$ cat config.mk
export PLATFORM = ihp-sg13g2
export DESIGN_NAME = framebuffer_arbiter
export DESIGN_NICKNAME = d
export VERILOG_FILES = /design/src/rtl/framebuffer_arbiter.sv
export SDC_FILE = /design/constraint.sdc
export NUM_CORES = 1
export LEC_CHECK = 0
export ABC_AREA = 1
export ABC_CLOCK_PERIOD_IN_PS = 4100
export BUFFER_PORTS_ARGS = -buffer_cell sg13g2_buf_4
export CORE_MARGIN = 24
export CORE_UTILIZATION = 60
export CTS_CLUSTER_SIZE = 7
export DETAILED_ROUTE_END_ITERATION = 10
export GPL_TIMING_DRIVEN = 1
export HOLD_SLACK_MARGIN = 0.06
export PLACE_DENSITY_LB_ADDON = 0.12
export RECOVER_POWER = 50
export SLEW_MARGIN = 20
export SYNTH_ARGS = -nofsm -noshare
export SYNTH_HDL_FRONTEND = slang
export SYNTH_SLANG_ARGS = --single-unit
$ cat constraint.sdc
create_clock -name buffer_clock -period 4.1 [get_ports buffer_clock]
set_input_delay 0.41 -clock buffer_clock [delete_from_list [all_inputs] [get_ports buffer_clock]]
set_output_delay 0.41 -clock buffer_clock [all_outputs]
set_load 0.005 [all_outputs]
$ cat src/rtl/framebuffer_arbiter.sv
// Framebuffer port arbiter: VGA line fetch bursts win, host writes fill gaps.
// Fetched pixels stream out with their in-line index two cycles after issue.
//
// Ports:
//   buffer_clock, reset        clock, async active-high reset
//   frame_start, line_req      sync pulses: rewind frame / fetch next line
//   host_req/addr/data, ack    level request, single-cycle ack on issue
//   mem_en/we/addr/wdata/rdata external memory port, rdata 1 cycle after read
//   vid_valid/data/index       fetched pixel stream
//   overrun                    line_req seen while a fetch already pending
module framebuffer_arbiter #(
  parameter int ADDR_WIDTH  = 22,
  parameter int DATA_WIDTH  = 12,
  parameter int LINE_PIXELS = 640,
  parameter int LINES       = 480
) (
  input  logic                  buffer_clock,
  input  logic                  reset,
  input  logic                  frame_start,
  input  logic                  line_req,
  input  logic                  host_req,
  input  logic [ADDR_WIDTH-1:0] host_addr,
  input  logic [DATA_WIDTH-1:0] host_data,
  output logic                  host_ack,
  output logic                  mem_en,
  output logic                  mem_we,
  output logic [ADDR_WIDTH-1:0] mem_addr,
  output logic [DATA_WIDTH-1:0] mem_wdata,
  input  logic [DATA_WIDTH-1:0] mem_rdata,
  output logic                  vid_valid,
  output logic [DATA_WIDTH-1:0] vid_data,
  output logic [9:0]            vid_index,
  output logic                  overrun
);

  localparam int CW = $clog2(LINE_PIXELS + 1);
  localparam int LW = $clog2(LINES + 1);

  localparam logic [CW-1:0] CNT_END =
    CW'(LINE_PIXELS);
  localparam logic [LW-1:0] LINES_MAX =
    LW'(LINES);
  localparam logic [ADDR_WIDTH-1:0] LINE_STEP =
    ADDR_WIDTH'(LINE_PIXELS);

  localparam logic [1:0] S_IDLE  = 2'd0;
  localparam logic [1:0] S_FETCH = 2'd1;
  localparam logic [1:0] S_DRAIN = 2'd2;
  localparam logic [1:0] S_WRITE = 2'd3;

  logic [1:0]            state_q, state_d;
  logic [ADDR_WIDTH-1:0] fetch_ptr_q, fetch_ptr_d;
  logic [LW-1:0]         lines_done_q, lines_done_d;
  logic                  pending_q, pending_d;
  logic [CW-1:0]         count_q, count_d;
  logic                  drain_q, drain_d;
  logic                  ignore_q, ignore_d;

  logic                  host_ack_q, host_ack_d;
  logic                  mem_en_q, mem_en_d;
  logic                  mem_we_q, mem_we_d;
  logic [ADDR_WIDTH-1:0] mem_addr_q, mem_addr_d;
  logic [DATA_WIDTH-1:0] mem_wdata_q, mem_wdata_d;
  logic [9:0]            idx_q, idx_d;
  logic                  overrun_q, overrun_d;

  logic                  rd_v_q;
  logic [9:0]            rd_idx_q;
  logic                  vid_valid_q;
  logic [DATA_WIDTH-1:0] vid_data_q;
  logic [9:0]            vid_index_q;

  logic                  accept;

  assign accept = line_req &&
                  (lines_done_q < LINES_MAX);

  always_comb begin
    state_d      = state_q;
    fetch_ptr_d  = fetch_ptr_q;
    lines_done_d = lines_done_q;
    pending_d    = pending_q;
    count_d      = count_q;
    drain_d      = drain_q;
    ignore_d     = 1'b0;
    host_ack_d   = 1'b0;
    mem_en_d     = 1'b0;
    mem_we_d     = 1'b0;
    mem_addr_d   = mem_addr_q;
    mem_wdata_d  = mem_wdata_q;
    idx_d        = idx_q;
    overrun_d    = line_req & pending_q;

    unique case (state_q)
      S_IDLE: begin
        if (pending_q) begin
          // Issue pixel 0 on entry so the first
          // strobe shows up with the state change.
          state_d    = S_FETCH;
          pending_d  = 1'b0;
          mem_en_d   = 1'b1;
          mem_addr_d = fetch_ptr_q;
          idx_d      = '0;
          count_d    = CW'(1);
        end else if (host_req && !ignore_q &&
                     !accept) begin
          // A line_req this cycle keeps the port
          // free so the fetch goes first.
          state_d     = S_WRITE;
          host_ack_d  = 1'b1;
          mem_en_d    = 1'b1;
          mem_we_d    = 1'b1;
          mem_addr_d  = host_addr;
          mem_wdata_d = host_data;
        end
      end
      S_FETCH: begin
        if (count_q == CNT_END) begin
          state_d = S_DRAIN;
          drain_d = 1'b0;
        end else begin
          mem_en_d   = 1'b1;
          mem_addr_d = fetch_ptr_q +
                       ADDR_WIDTH'(count_q);
          idx_d      = 10'(count_q);
          count_d    = count_q + CW'(1);
        end
      end
      S_DRAIN: begin
        if (drain_q) begin
          state_d      = S_IDLE;
          fetch_ptr_d  = fetch_ptr_q + LINE_STEP;
          lines_done_d = lines_done_q + LW'(1);
        end else begin
          drain_d = 1'b1;
        end
      end
      S_WRITE: begin
        // Write went out on entry; the next IDLE
        // cycle ignores the still-held request.
        state_d  = S_IDLE;
        ignore_d = 1'b1;
      end
      default: begin
        state_d = S_IDLE;
      end
    endcase

    if (accept) begin
      pending_d = 1'b1;
    end

    if (frame_start) begin
      fetch_ptr_d  = '0;
      lines_done_d = '0;
      pending_d    = line_req;
      if (state_q != S_WRITE) begin
        // Abort fetch/drain; in IDLE hold off any
        // new issue for this cycle.
        state_d    = S_IDLE;
        mem_en_d   = 1'b0;
        mem_we_d   = 1'b0;
        host_ack_d = 1'b0;
      end
    end
  end

  always_ff @(posedge buffer_clock or posedge reset) begin
    if (reset) begin
      state_q      <= S_IDLE;
      fetch_ptr_q  <= '0;
      lines_done_q <= '0;
      pending_q    <= 1'b0;
      count_q      <= '0;
      drain_q      <= 1'b0;
      ignore_q     <= 1'b0;
      host_ack_q   <= 1'b0;
      mem_en_q     <= 1'b0;
      mem_we_q     <= 1'b0;
      mem_addr_q   <= '0;
      mem_wdata_q  <= '0;
      idx_q        <= '0;
      overrun_q    <= 1'b0;
    end else begin
      state_q      <= state_d;
      fetch_ptr_q  <= fetch_ptr_d;
      lines_done_q <= lines_done_d;
      pending_q    <= pending_d;
      count_q      <= count_d;
      drain_q      <= drain_d;
      ignore_q     <= ignore_d;
      host_ack_q   <= host_ack_d;
      mem_en_q     <= mem_en_d;
      mem_we_q     <= mem_we_d;
      mem_addr_q   <= mem_addr_d;
      mem_wdata_q  <= mem_wdata_d;
      idx_q        <= idx_d;
      overrun_q    <= overrun_d;
    end
  end

  // Return path: strobe in cycle S, rdata in S+1,
  // registered pixel visible in S+2.
  always_ff @(posedge buffer_clock or posedge reset) begin
    if (reset) begin
      rd_v_q      <= 1'b0;
      rd_idx_q    <= '0;
      vid_valid_q <= 1'b0;
      vid_data_q  <= '0;
      vid_index_q <= '0;
    end else begin
      rd_v_q      <= mem_en_q & ~mem_we_q;
      rd_idx_q    <= idx_q;
      vid_valid_q <= rd_v_q;
      if (rd_v_q) begin
        vid_data_q  <= mem_rdata;
        vid_index_q <= rd_idx_q;
      end
    end
  end

  assign host_ack  = host_ack_q;
  assign mem_en    = mem_en_q;
  assign mem_we    = mem_we_q;
  assign mem_addr  = mem_addr_q;
  assign mem_wdata = mem_wdata_q;
  assign vid_valid = vid_valid_q;
  assign vid_data  = vid_data_q;
  assign vid_index = vid_index_q;
  assign overrun   = overrun_q;

endmodule

$ cat ihp-sg13g2_excerpts/config.mk
# Some lines of ihp-sg13g2/config.mk
# The design's config.mk overrides what is set with ?=.
export DONT_USE_CELLS += \
sg13g2_lgcp_1 \
sg13g2_sighold \
sg13g2_slgcp_1 \
sg13g2_dfrbp_2
export IO_PLACER_V ?= Metal2
export IO_PLACER_H ?= Metal3
export MIN_ROUTING_LAYER    ?= Metal2
export MAX_ROUTING_LAYER    ?= Metal5
$ cat ihp-sg13g2_excerpts/tech.lef
# Some lines of ihp-sg13g2/lef/sg13g2_tech.lef
LAYER Metal1
  TYPE ROUTING ;
  DIRECTION HORIZONTAL ;
  PITCH 0.42 ;
  WIDTH 0.16 ;
END Metal1
LAYER Metal2
  TYPE ROUTING ;
  DIRECTION VERTICAL ;
  PITCH 0.48 ;
  WIDTH 0.20 ;
END Metal2
LAYER Metal3
  TYPE ROUTING ;
  DIRECTION HORIZONTAL ;
  PITCH 0.42 ;
  WIDTH 0.20 ;
END Metal3
LAYER Metal4
  TYPE ROUTING ;
  DIRECTION VERTICAL ;
  PITCH 0.48 ;
  WIDTH 0.20 ;
END Metal4
LAYER Metal5
  TYPE ROUTING ;
  DIRECTION HORIZONTAL ;
  PITCH 0.42 ;
  WIDTH 0.20 ;
END Metal5
# Some lines of ihp-sg13g2/lef/sg13g2_stdcell.lef
SITE CoreSite
  CLASS CORE ;
  SIZE 0.48 BY 3.78 ;
END CoreSite
$ cat ihp-sg13g2_excerpts/setRC.tcl
# Some lines of ihp-sg13g2/setRC.tcl
# Resistance in kohm and capacitance in pF, per um of wire. Final timing uses extracted values instead.
set_layer_rc -layer Metal2 -resistance 2.53519E-03 -capacitance 1.69121E-04
set_layer_rc -layer Metal3 -resistance 1.54329E-03 -capacitance 1.82832E-04
set_layer_rc -layer Metal4 -resistance 6.31424E-04 -capacitance 1.66454E-04
set_layer_rc -layer Metal5 -resistance 6.84051E-04 -capacitance 8.57431E-05
set_wire_rc -signal -resistance 2.07259E-03 -capacitance 1.73072E-04
set_wire_rc -clock -resistance 2.48603E-03 -capacitance 1.44812E-04
$ cat ihp-sg13g2_excerpts/cells.lib
/* Excerpt of the cell library that the flow read, with its values unchanged. Cells: for some kinds
   of gate, the type with the most instances after synthesis. Some cells of the worst setup path
   after layout are included. Delay tables are given for some arcs of that path. Everything else is
   left out. */
/* ihp-sg13g2/lib/sg13g2_stdcell_typ_1p20V_25C.lib */
library (sg13g2_stdcell_typ_1p20V_25C) {
  delay_model : table_lookup;
  capacitive_load_unit (1,pf);
  leakage_power_unit : "1pW";
  time_unit : "1ns";
  voltage_unit : "1V";
  nom_temperature : 25;
  nom_voltage : 1.2;
  operating_conditions (sg13g2_stdcell_typ_1p20V_25C) {
    process : 1;
    temperature : 25;
    voltage : 1.2;
  }
  lu_table_template (TIMING_DELAY_7x7ds1) {
    variable_1 : input_net_transition;
    variable_2 : total_output_net_capacitance;
  }
  cell (sg13g2_buf_1) {
    area : 7.2576;
    pin (X) {
      direction : "output";
      function : "A";
      timing () {
        related_pin : "A";
        timing_sense : positive_unate;
        timing_type : combinational;
        cell_fall (TIMING_DELAY_7x7ds1) {
          index_1 ("0.0186, 0.0966, 0.174, 0.3294, 0.6408, 1.263, 2.5074");
          index_2 ("0.001, 0.0234, 0.039, 0.0648, 0.108, 0.18, 0.3");
          values ( \
            "0.0526983, 0.107891, 0.142774, 0.200168, 0.296146, 0.455843, 0.722237", \
            "0.0854813, 0.142136, 0.177085, 0.234525, 0.330515, 0.491617, 0.756459", \
            "0.105421, 0.163464, 0.198522, 0.256115, 0.352066, 0.511884, 0.778005", \
            "0.132725, 0.194589, 0.229552, 0.287209, 0.383192, 0.54323, 0.809102", \
            "0.16867, 0.237272, 0.27227, 0.32979, 0.425438, 0.585066, 0.851331", \
            "0.212305, 0.292907, 0.329177, 0.387075, 0.482603, 0.641712, 0.908017", \
            "0.262584, 0.362418, 0.402889, 0.463657, 0.559591, 0.719389, 0.985341" \
          );
        }
      }
    }
    pin (A) {
      direction : "input";
      capacitance : 0.00226339;
      rise_capacitance : 0.00229273;
      fall_capacitance : 0.00223405;
    }
  }
  cell (sg13g2_dfrbpq_1) {
    area : 48.9888;
    cell_leakage_power : 510.516;
    pin (Q) {
      direction : "output";
      function : "IQ";
    }
    pin (CLK) {
      direction : "input";
      capacitance : 0.00276968;
      rise_capacitance : 0.00296935;
      fall_capacitance : 0.00253673;
    }
    pin (D) {
      direction : "input";
      capacitance : 0.00141962;
      rise_capacitance : 0.00140953;
      fall_capacitance : 0.00142972;
    }
    pin (RESET_B) {
      direction : "input";
      capacitance : 0.00508666;
      rise_capacitance : 0.00509659;
      fall_capacitance : 0.00507838;
    }
    ff (IQ,IQN) {
      clear : "RESET_B'";
      clocked_on : "CLK";
      next_state : "D";
    }
  }
  cell (sg13g2_nand2_1) {
    area : 7.2576;
    cell_leakage_power : 81.2456;
    pin (Y) {
      direction : "output";
      function : "!(A*B)";
    }
    pin (A) {
      direction : "input";
      capacitance : 0.00288593;
      rise_capacitance : 0.00292764;
      fall_capacitance : 0.00284422;
    }
    pin (B) {
      direction : "input";
      capacitance : 0.00297812;
      rise_capacitance : 0.00309603;
      fall_capacitance : 0.0028602;
    }
  }
  cell (sg13g2_nand3_1) {
    area : 9.072;
    pin (Y) {
      direction : "output";
      function : "!(A*B*C)";
      timing () {
        related_pin : "A";
        timing_sense : negative_unate;
        timing_type : combinational;
        cell_fall (TIMING_DELAY_7x7ds1) {
          index_1 ("0.0186, 0.0966, 0.174, 0.3294, 0.6408, 1.263, 2.5074");
          index_2 ("0.001, 0.0234, 0.039, 0.0648, 0.108, 0.18, 0.3");
          values ( \
            "0.0439296, 0.180243, 0.273306, 0.426913, 0.684112, 1.11264, 1.82685", \
            "0.0694206, 0.217081, 0.310674, 0.464647, 0.722055, 1.15111, 1.86538", \
            "0.0856332, 0.252329, 0.347774, 0.502035, 0.759518, 1.18809, 1.90242", \
            "0.108146, 0.311207, 0.416124, 0.575859, 0.834069, 1.2623, 1.97746", \
            "0.140848, 0.401689, 0.527262, 0.708536, 0.98259, 1.41476, 2.12781", \
            "0.187646, 0.531913, 0.692326, 0.915855, 1.23504, 1.70455, 2.43509", \
            "0.254861, 0.712685, 0.926169, 1.21319, 1.61689, 2.17871, 2.99382" \
          );
        }
      }
    }
    pin (A) {
      direction : "input";
      capacitance : 0.00287977;
      rise_capacitance : 0.00291574;
      fall_capacitance : 0.0028438;
    }
    pin (B) {
      direction : "input";
      capacitance : 0.00300949;
      rise_capacitance : 0.00311491;
      fall_capacitance : 0.00290407;
    }
    pin (C) {
      direction : "input";
      capacitance : 0.00297917;
      rise_capacitance : 0.00310025;
      fall_capacitance : 0.00285809;
    }
  }
  cell (sg13g2_nor2_1) {
    area : 7.2576;
    cell_leakage_power : 82.9235;
    pin (Y) {
      direction : "output";
      function : "!(A+B)";
    }
    pin (A) {
      direction : "input";
      capacitance : 0.00304068;
      rise_capacitance : 0.00301218;
      fall_capacitance : 0.00306918;
    }
    pin (B) {
      direction : "input";
      capacitance : 0.00291906;
      rise_capacitance : 0.00299277;
      fall_capacitance : 0.00284534;
    }
  }
  cell (sg13g2_nor4_2) {
    area : 21.7728;
    pin (Y) {
      direction : "output";
      function : "!(A+B+C+D)";
      timing () {
        related_pin : "D";
        timing_sense : negative_unate;
        timing_type : combinational;
        cell_rise (TIMING_DELAY_7x7ds1) {
          index_1 ("0.0186, 0.0966, 0.174, 0.3294, 0.6408, 1.263, 2.5074");
          index_2 ("0.001, 0.0468, 0.078, 0.1296, 0.216, 0.36, 0.6");
          values ( \
            "0.0622659, 0.339914, 0.524625, 0.829638, 1.33947, 2.18925, 3.60652", \
            "0.0865372, 0.365531, 0.550956, 0.856861, 1.36738, 2.21835, 3.6346", \
            "0.10441, 0.392836, 0.578081, 0.88404, 1.39485, 2.24543, 3.66182", \
            "0.129409, 0.45039, 0.636735, 0.941819, 1.453, 2.30386, 3.72115", \
            "0.166101, 0.55329, 0.753328, 1.06395, 1.57442, 2.42375, 3.84058", \
            "0.220015, 0.705173, 0.942359, 1.28658, 1.81679, 2.66525, 4.07752", \
            "0.301002, 0.919793, 1.21571, 1.63282, 2.23821, 3.14494, 4.57077" \
          );
        }
      }
    }
    pin (A) {
      direction : "input";
      capacitance : 0.00575888;
      rise_capacitance : 0.00569235;
      fall_capacitance : 0.0058254;
    }
    pin (B) {
      direction : "input";
      capacitance : 0.00571716;
      rise_capacitance : 0.00569981;
      fall_capacitance : 0.0057345;
    }
    pin (C) {
      direction : "input";
      capacitance : 0.00567206;
      rise_capacitance : 0.00570015;
      fall_capacitance : 0.00564397;
    }
    pin (D) {
      direction : "input";
      capacitance : 0.00553397;
      rise_capacitance : 0.00571868;
      fall_capacitance : 0.00534926;
    }
  }
}
# Use of the excerpt's cells after synthesis
# synth_cell_usage
cell_type	n	area_um2
dfrbpq_1	119	5829.7
nand2_1	74	537.1
nor2_1	65	471.7
nand3_1	25	226.8
buf_1	14	101.6
nor4_2	2	43.5
types not in the excerpt (23)	273	2837.6
all cells	572	10048.0

# Cell delays on the worst setup path of the routed design
# With extracted wires. A load is pins plus wire; the timer also models wire resistance, so a delay can differ from the table's value at that load.
# layout_path_start
path_kind	register -> register
launch_clock_arrival_ns	0.4149
# layout_path_arcs
cell_type	pins	edge_in_out	input_wire_delay_ns	input_slew_ns	fanout	load_pF	arc_delay_ns
dfrbpq_1	CLK to Q	rise to fall	0.0000	0.0347	2	0.0067	0.1761
buf_1	A to X	fall to fall	0.0000	0.0299	8	0.0394	0.1482
inv_1	A to Y	fall to rise	0.0002	0.1266	4	0.0212	0.1310
nand3_1	A to Y	rise to fall	0.0001	0.1150	6	0.0460	0.3609
inv_4	A to Y	fall to rise	0.0005	0.3902	4	0.0158	0.0764
buf_1	A to X	rise to rise	0.0001	0.0714	6	0.0341	0.1678
nand2b_2	B to Y	rise to fall	0.0006	0.1444	3	0.0146	0.0962
nor4_2	D to Y	fall to rise	0.0001	0.0730	3	0.0128	0.1508
nand2_1	A to Y	rise to fall	0.0001	0.1655	2	0.0100	0.1175
inv_1	A to Y	fall to rise	0.0001	0.0901	2	0.0079	0.0645
nor2_1	B to Y	rise to fall	0.0001	0.0513	1	0.0036	0.0382
nor3_1	C to Y	fall to rise	0.0000	0.0353	1	0.0044	0.0907
# layout_path_end
t_arrival_ns	2.0351
required_ns	4.3800
setup_slack_ns	2.3449

==> qor.yml <==
status: "complete, but fails checks"
violations: "fanout limit"
p_clk_share_pct: 31.3
leakage_nw: 315
p_comb_share_pct: 10.1
min-delay-path-class: "in -> reg"
row_count: 33
drv_slew: 0
vdd_drop_max_mv: 2.97
swShare_pct: 17.7
cts_setup_buffers: 0
rsz0062_at_grt: "no"
worstMarginPinSlew_ns: 0.390
power_switching_uw: 534
internal-power_mw: 2.48
dp.final_hpwl_mm: 15.6
grt_pass1_wl_mm: 31.8
holdBufCountCts: 0
period_needed_ns: 1.76
clkSinkCount: 119
remaining_drc_errors: 0
synth_nets: 623
power_frac_seq_pct: 58.6
grt_start_max_net_pins: 17
vias: 4580
place_area_um2: 11700
synth-simple-area-share_pct: 17.9
fin_skew_ns: 0.00723
ys_ff_latch: 119
design.final.nets: 804
avgRoutedWirePerCell_um: 26.4
cts-root-buf: "buf_4"
antenna_found_initial: 0
synth_seq_area_share_pct: 58.0
finalHoldViolCount: 0
cts_buffer_depth: 3
synth_xor_area_share_pct: 0.867
wl_metal2_mm: 11.4
area_growth_pct: 25.5
clk_latency_ns: 0.42
io_buffer_count: 111
highest_layer: "Metal5"
cts_tree: "done"
die_h_um: 177
grt-ovfl-total: 0
critPathCaptureType: "flip-flop"
synth_comb_area_leader: "simple AND/OR/NAND/NOR gates"
criticalPathCategory: "reg -> reg"
drv_fanout: 1
fin_crit_sh_pct: 42.8
cts_resized: 0
synthesis.area_um2: 10000
layout-drive-gt1-share_pct: 19.7
cts_buffers: 49
cap_violations: 0
max_stage_delay_ns: 0.36
die_w_um: 177
finalPower_mw: 3.02
taps: 0
slowest_stage: "nand3_1"
powerDensity_nw_per_um2: 239
die_area_um2: 31500
syn_inst: 572
critPathLaunchType: "flip-flop"
ys_types: 29
path_clk_slew_ns: 0.03
wl_metal4_um: 623
placedCellCount: 702
fmax_mhz: 570
critPathBufInv: 5
fin_area_um2: 12600
antenna_cells: 0
routabilityCongestion: 0.514
viasPerCell: 6.03
syn-mean-instance-area_um2: 17.6
drt_wl_total_mm: 20.1
ios: 112
core_um2: 16100
utilization_pct: 78.3
slew_headroom_pct: 84.4
floorplan.initialDensity_pct: 62.4
gr-usage-all-layers_pct: 8.76
synth_compound_area_share_pct: 9.12
synth.mux.area_fraction_pct: 7.40
yosys_warnings: 1
cts-htree-levels: 5
final.setup.tns_ns: 0
worstPathArrival_ns: 2.04
dr_wl_metal3_mm: 8.00
crit_required_ns: 4.38
drt-initial-drc-count: 393
setup_viol: 0
path_delay_family: "simple AND/OR/NAND/NOR gates"
crit_chain: "buf_1 -> inv_1 -> nand3_1 -> inv_4 -> buf_1 -> nand2b_2 -> nor4_2 -> nand2_1 -> inv_1 -> nor2_1 -> nor3_1"
grt_pass1_vias: 4820
worst-path-max-fanout: 8
detail-route-antenna-nets: 0
first_pass_iters: 4
fin_cells: 760
==> power by group through the flow <==
| stage | clock network (mW) | logic [mW] | registers, mW |
|---|---|---|---|
| after floorplan | 0 | 0.138 | 1.78 |
| after global placement | 0 | 0.314 | 1.78 |
| after detailed placement | 0 | 0.317 | 1.79 |
| after CTS | 0.952 | 0.320 | 1.77 |
| after global routing | 1.02 | 0.335 | 1.78 |
| final | 0.945 | 0.305 | 1.77 |
==> placed cells by master, fill, tap and decap left out, types with 16 or more instances in the layout <==
master | netlist | final
buf_8 | 2 | 16
a21oi_1 | 39 | 39
dlygate4sd2_1 | 0 | 26
dfrbpq_1 | 119 | 119
o21ai_1 | 42 | 42
inv_1 | 62 | 72
nand3_1 | 25 | 25
nand2_1 | 74 | 74
mux2_1 | 41 | 41
buf_4 | 6 | 118
buf_1 | 14 | 47
nor2_1 | 65 | 66
==> sequential cells by signal, summed over array words and instances (netlist names), 2 cells and up <==
register      flops
count_q          10
fetch_ptr_q      15
idx_q            10
lines_done_q      9
mem_addr         22
mem_wdata        12
rd_idx_q         10
state_q           2
vid_data         12
vid_index        10
==> cell type report <==
cell class / instances / area [µm²]
clock inverter: 9 / 49.0
clock buffer: 49 / 856
sequential: 119 / 5830
inverter: 66 / 372
multi-input combinational: 359 / 3550
timing repair buffer: 158 / 1950
fill: 636 / 3500
==> metrics by stage <==
stage	worst slack, ns	hold slack (ns)
after floorplan	1.44	0.191
after global placement	2.26	0.197
after detailed placement	2.19	0.198
after CTS	2.36	0.136
after global routing	2.18	0.118
final	2.34	0.149
==> routing by layer <==
metal,vias up,track usage [%]
Metal1,2354,-
Metal2,2115,23.5
Metal3,109,12.6
Metal4,2,0.187
Metal5,-,0
==> worst paths after layout <==
kind	slack (ns)	end	cells after the start	from
setup / recovery	2.34	lines_done_q[7]	11	state_q[0]
hold reg to reg	0.20	rd_idx_q[4]	0	idx_q[4]
max in group asynchronous	2.47	mem_addr[0]	7	reset
hold / removal	0.15	mem_we	2	frame_start
min in group asynchronous	0.43	vid_data[5]	2	reset
setup reg to reg	2.34	lines_done_q[7]	11	state_q[0]
==> synthesized netlist by cell type <==
cell	number	area [µm²]
nor2_1	65	472
nand2b_2	2	29.0
nor3_1	15	136
nand4_1	3	32.7
a221oi_1	6	87.1
buf_4	6	87.1
a22oi_1	4	43.4
mux2_1	41	744
nor2b_1	3	27.2
a21oi_1	39	354
nor2_2	8	87.1
nor3_2	2	32.7
buf_8	2	47.2
nand2_1	74	537
o21ai_1	42	381
inv_4	3	32.7
nand3_1	25	227
inv_2	1	7.26
buf_2	6	54.4
nor4_2	2	43.5
nand2b_1	7	63.5
nand3b_1	3	38.1
xnor2_1	6	87.1
nor4_1	3	32.7
inv_1	62	337
and2_1	5	45.4
buf_1	14	102
dfrbpq_1	119	5830
a21o_1	4	50.8
==> kinds of logic (layout without fill, tap and decap cells) <==
kind of cell | after synthesis | after routing
DFF | 119 | 119
AOI/OAI and AO/OA | 95 | 95
buffers and inverters | 94 | 282
and+or+nand+nor | 217 | 217
xor gates and xnor gates | 6 | 6
muxes | 41 | 41
No activity file was read; power rests on OpenSTA's default activity.
